==> src/rtl/led_scan_sched.sv <==
// RGB LED matrix scan scheduler: double-buffered PWM duties, round-robin write port,
// frame-synchronous commit of the shadow buffer into the displayed buffer.
module led_scan_sched #(
    parameter int unsigned NUM_LEDS = 11,
    parameter int unsigned PRESCALE = 1
) (
    input  logic                clk,
    input  logic                rst,
    input  logic                req_a_valid,
    output logic                req_a_ready,
    input  logic [3:0]          req_a_led,
    input  logic [1:0]          req_a_chan,
    input  logic [7:0]          req_a_value,
    input  logic                req_b_valid,
    output logic                req_b_ready,
    input  logic [3:0]          req_b_led,
    input  logic [1:0]          req_b_chan,
    input  logic [7:0]          req_b_value,
    input  logic                commit_req,
    output logic                commit_pending,
    output logic                frame_start,
    output logic                addr_err,
    output logic [NUM_LEDS-1:0] ledc,
    output logic [2:0]          ledrgb
);
    localparam int unsigned PW      = (PRESCALE > 1) ? $clog2(PRESCALE) : 1;
    localparam logic [PW-1:0] PRE_MAX = PW'(PRESCALE - 1);
    localparam logic [4:0]  LED_LIM = 5'(NUM_LEDS);

    logic [PW-1:0] presc;
    logic [7:0]    step;
    logic [1:0]    phase;
    logic          tick;
    logic          boundary;
    logic          commit_now;
    logic          rr;
    logic          started;
    logic          fs_arm;
    logic          wr_a;
    logic          wr_b;
    logic          wr_en;
    logic          wr_ok;
    logic [3:0]    wr_led;
    logic [1:0]    wr_chan;
    logic [7:0]    wr_value;

    logic [7:0] shadow [NUM_LEDS][3];
    logic [7:0] active [NUM_LEDS][3];

    assign tick       = (presc == PRE_MAX);
    assign boundary   = tick && (phase == 2'd2) && (step == 8'hFF);
    assign commit_now = boundary && (commit_pending || commit_req);

    // rr=0 favours A; both ports are blocked on the commit edge
    assign req_a_ready = !commit_now && (!req_b_valid || !rr);
    assign req_b_ready = !commit_now && (!req_a_valid || rr);
    assign wr_a  = req_a_valid && req_a_ready;
    assign wr_b  = req_b_valid && req_b_ready;
    assign wr_en = wr_a || wr_b;

    always_comb begin
        wr_led   = req_a_led;
        wr_chan  = req_a_chan;
        wr_value = req_a_value;
        if (wr_b) begin
            wr_led   = req_b_led;
            wr_chan  = req_b_chan;
            wr_value = req_b_value;
        end
    end

    assign wr_ok = ({1'b0, wr_led} < LED_LIM) && (wr_chan != 2'd3);

    // prescaler / step / phase scan counters
    always_ff @(posedge clk or posedge rst) begin
        if (rst) begin
            presc <= '0;
            step  <= '0;
            phase <= '0;
        end else begin
            presc <= tick ? '0 : presc + 1'b1;
            if (tick) begin
                step <= step + 8'd1;
                if (step == 8'hFF)
                    phase <= (phase == 2'd2) ? 2'd0 : phase + 2'd1;
            end
        end
    end

    // arbitration pointer, commit and error flags, frame marker
    always_ff @(posedge clk or posedge rst) begin
        if (rst) begin
            rr             <= 1'b0;
            commit_pending <= 1'b0;
            addr_err       <= 1'b0;
            started        <= 1'b0;
            fs_arm         <= 1'b0;
            frame_start    <= 1'b0;
        end else begin
            if (wr_a)
                rr <= 1'b1;
            else if (wr_b)
                rr <= 1'b0;
            if (commit_now)
                commit_pending <= 1'b0;
            else if (commit_req)
                commit_pending <= 1'b1;
            if (wr_en && !wr_ok)
                addr_err <= 1'b1;
            started     <= 1'b1;
            fs_arm      <= !started || boundary;
            frame_start <= fs_arm;
        end
    end

    // shadow writes and whole-buffer commit
    always_ff @(posedge clk or posedge rst) begin
        if (rst) begin
            for (int l = 0; l < int'(NUM_LEDS); l++) begin
                for (int c = 0; c < 3; c++) begin
                    shadow[l][c] <= 8'h00;
                    active[l][c] <= 8'h00;
                end
            end
        end else begin
            if (wr_en && wr_ok)
                shadow[wr_led][wr_chan] <= wr_value;
            if (commit_now) begin
                for (int l = 0; l < int'(NUM_LEDS); l++) begin
                    for (int c = 0; c < 3; c++)
                        active[l][c] <= shadow[l][c];
                end
            end
        end
    end

    // PWM compare against the displayed buffer
    always_ff @(posedge clk or posedge rst) begin
        if (rst) begin
            ledrgb <= 3'b000;
            ledc   <= '0;
        end else begin
            ledrgb <= 3'b001 << phase;
            for (int l = 0; l < int'(NUM_LEDS); l++)
                ledc[l] <= (step < active[l][phase]);
        end
    end

endmodule

==> config.mk <==
export PLATFORM = ihp-sg13g2
export DESIGN_NAME = led_scan_sched
export DESIGN_NICKNAME = d
export VERILOG_FILES = /design/src/rtl/led_scan_sched.sv
export SDC_FILE = /design/constraint.sdc
export NUM_CORES = 1
export LEC_CHECK = 0
export ABC_AREA = 1
export BUFFER_PORTS_ARGS = -buffer_cell sg13g2_buf_2
export CAP_MARGIN = 20
export CORE_ASPECT_RATIO = 1.5
export CORE_MARGIN = 20
export CORE_UTILIZATION = 50
export CTS_BUF_LIST = sg13g2_buf_8
export CTS_CLUSTER_SIZE = 7
export DETAILED_ROUTE_END_ITERATION = 8
export HOLD_SLACK_MARGIN = 0.1
export MAX_ROUTING_LAYER = Metal4
export PLACE_DENSITY = 0.67
export REMOVE_ABC_BUFFERS = 1
export SETUP_SLACK_MARGIN = 0.1
export SLEW_MARGIN = 5
export SYNTH_ARGS = -nofsm -noshare
export SYNTH_HDL_FRONTEND = slang
export SYNTH_SLANG_ARGS = --single-unit
==> constraint.sdc <==
create_clock -name clk -period 15.9 [get_ports clk]
set_input_delay 0 -clock clk [delete_from_list [all_inputs] [get_ports clk]]
set_output_delay 0 -clock clk [all_outputs]
set_load 0.02 [all_outputs]
==> results_dict.tcl <==
set metrics [dict create \
    status "finished, violations left" \
    violations "fanout limit" \
    fillers 4919 \
    cts_resized 0 \
    timing.hold.ws_ns 0.1500 \
    yosys-top-cells-area "dfrbpq_1 58%, mux2_1 8.2%, nand2_1 7.4%, nand3_1 5.5%, nand2_2 3.5%" \
    drv_fanout 1 \
    max_freq_ghz 0.2515 \
    hpwl_um 70320 \
    path_max_fanout 8 \
    worst_pin_slew_ns 0.6768 \
    ys_warn_count 1 \
    critPathLaunch "step[3]$_DFF_PP0_" \
    rrSetupSlack_ns 11.92 \
    hold_path.class "primary input to flip-flop" \
    cap_violations 0 \
    synthDistinctLibCells 33 \
    grt_max_degree 17 \
    clk_latency_ns 0.35 \
    cts_buffers 97 \
    cts-root-buf "buf_8" \
    first_pass_iters 5 \
    drive_above_1_share_pct 11.87 \
    postCtsHoldBufs 26 \
    path_cells "inv_4 -> nor3_2 -> nand3_1 -> nor3_2 -> nand3_1 -> nand3_1 -> buf_1 -> buf_1 -> nand2_1 -> o21ai_1 -> nor2b_1 -> buf_1 -> buf_1 -> buf_1 -> nand3_1 -> nand2_1 -> nand2_1" \
    skew_ns 0.009806 \
    ys_seq_area_share_pct 58.44 \
    required_ns 16.13 \
    io_pins 52 \
    grt-ovfl-total 0 \
    rows 98 \
    worstSetupEndpointType "flip-flop" \
    r2r-start "step[3]$_DFF_PP0_" \
    antenna_found_initial 1 \
    cp_top_family "simple AND/OR/NAND/NOR gates" \
    yosysTopAreaCellShare_pct 58.44 \
    dieArea_sq_um 120100 \
    final-setup-viol-count 0 \
    slew_headroom_pct 73.01 \
    synthCells 2511 \
    cp_slowest_cell "nand3_1" \
    drc 0 \
    synth_area_sq_um 46780 \
    cts_sinks 558 \
    hold_start "req_b_value[0]" \
    rsz0062_at_grt "no" \
    taps 0 \
    grt_usage_pct 14.06 \
    layout_commonest_cell "dfrbpq_1" \
    drt-total-wl_um 94040 \
    die_y_um 414.6 \
    power_density_nw_per_um2 62.75 \
    fin_nets 2823 \
    gp_congestion 0.6258 \
    clk_pin_slew_worst_paths_ns 0.03 \
    final_cell_mix "558 x dfrbpq_1, 480 x nand2_1, 319 x buf_1" \
    critical-path-max-stage-delay_ns 0.36 \
    startpoint_type "flip-flop" \
    slew_viol_final 0 \
    vias 18790 \
    fin_crit_sh_pct 25.01 \
    crit_buf_inv 6 \
    multiInputGateArea_sq_um 16310 \
    cpMostUsedCell "buf_1" \
    postLayoutCoreUtil_pct 53.96 \
    first_iter_violations 1049 \
    critical_path_class "flip-flop to flip-flop" \
    htreeDepth 4 \
    vias_per_cell 6.735 \
    core_sq_um 92280 \
    die_x_um 289.8 \
    wire_per_inst_um 33.72 \
    arrival_ns 4.21 \
    cts_tree "done" \
    regArea_sq_um 27340 \
    synth-seq-cells 558 \
    place_ws_ns 11.89 \
    max-vdd-ir-drop_v 0.001703 \
    ctsLongestPathBuffers 3 \
    antenna_left 0 \
    diodes 0 \
    grt_pass1_wl_um 142300 \
    port_buffers 51 \
    initial_core_util_pct 50.69 \
    grt_pass1_vias 19080 \
    leakage_uw 2.946 \
    yosys.area.top_type "dfrbpq_1" \
    syn_to_final_growth_pct 6.442 \
    min_period_ns 3.976 \
    cts_setup_buffers 0 \
    postLayoutSetupSlackWorst_ns 11.92 \
    hold_violations 0 \
    synth.avg_cell_area_sq_um 18.63 \
]
## Yosys cell counts (all sizes together)
cell	count
nand2	631
dfrbpq	558
nand3	284
buf	216
mux2	211
nor2	144
o21ai	117
inv	113
a21oi	60
a221oi	57
a22oi	28
nand2b	27
nor2b	27
nor3	19
and3	4
and2	3
nand4	3
xnor2	3
nand3b	2
a21o	1
or2	1
tiehi	1
xor2	1
## worst reg2reg max path, delay by kind of cell, from the launching register on
family          cells  stage delay [ns]
buf+inv             6             1.26
compound gates      1             0.12
flops               1             0.33
simple gates       10             2.13
## where the power goes
group / internal [uW] / switching (uW) / total [uW]
registers: 2080 / 54.5 / 2140
logic: 64.9 / 116 / 181
clock network: 448 / 353 / 804
total: 2600 / 524 / 3120
## per-stage QoR
step,total power (uW),TNS (ns),std cells,area (sq um)
6_report,3124,0,2789,49790
5_1_grt,3205,0,2789,49790
4_1_cts,3122,0,2789,49790
3_5_place_dp,2330,0,2665,47070
3_3_place_gp,2320,0,2665,47070
2_1_floorplan,2312,-28.56,2295,44300
## worst paths after layout
kind / to / depth (start not counted)
worst max register to register: shadow[253]$_DFFE_PP0P_ / 17
worst min-delay path: shadow[128]$_DFFE_PP0P_ / 5
worst min register to register: frame_start$_DFF_PP0_ / 0
max in group asynchronous: active[150]$_DFFE_PP0P_ / 9
worst max-delay path: shadow[253]$_DFFE_PP0P_ / 17
min in group asynchronous: shadow[103]$_DFFE_PP0P_ / 3
## cell families after synthesis
group | synth area share [%]
mux | 8.184
simple gates | 20.67
buf+inv | 6.694
other cells | 0.01551
xor+xnor | 0.1241
compound gates | 5.878
flops | 58.44
## metal layers
layer	vias up	global-route usage (%)	wire (um)
Metal5	-	-	0
Metal4	0	0.3671	3673
Metal3	499	15.47	40300
Metal2	8933	25.96	50060
Metal1	9353	-	-
## registers in the layout, indices dropped and copies added, names as in the netlist
register	cells
ledc	11
frame_start	1
phase	2
ledrgb	3
active	264
shadow	264
addr_err	1
started	1
commit_pending	1
rr	1
step	8
fs_arm	1
## layout make-up
cell class                 instances  share of cell area [%]
timing repair buffer             396                   6.431
inverter                         113                   1.301
multi-input combinational       1623                   32.75
sequential                       558                   54.90
tie                                1                 0.01458
clock inverter                     1                 0.01458
clock buffer                      97                   4.595
Power figures use the tool's default switching activity.
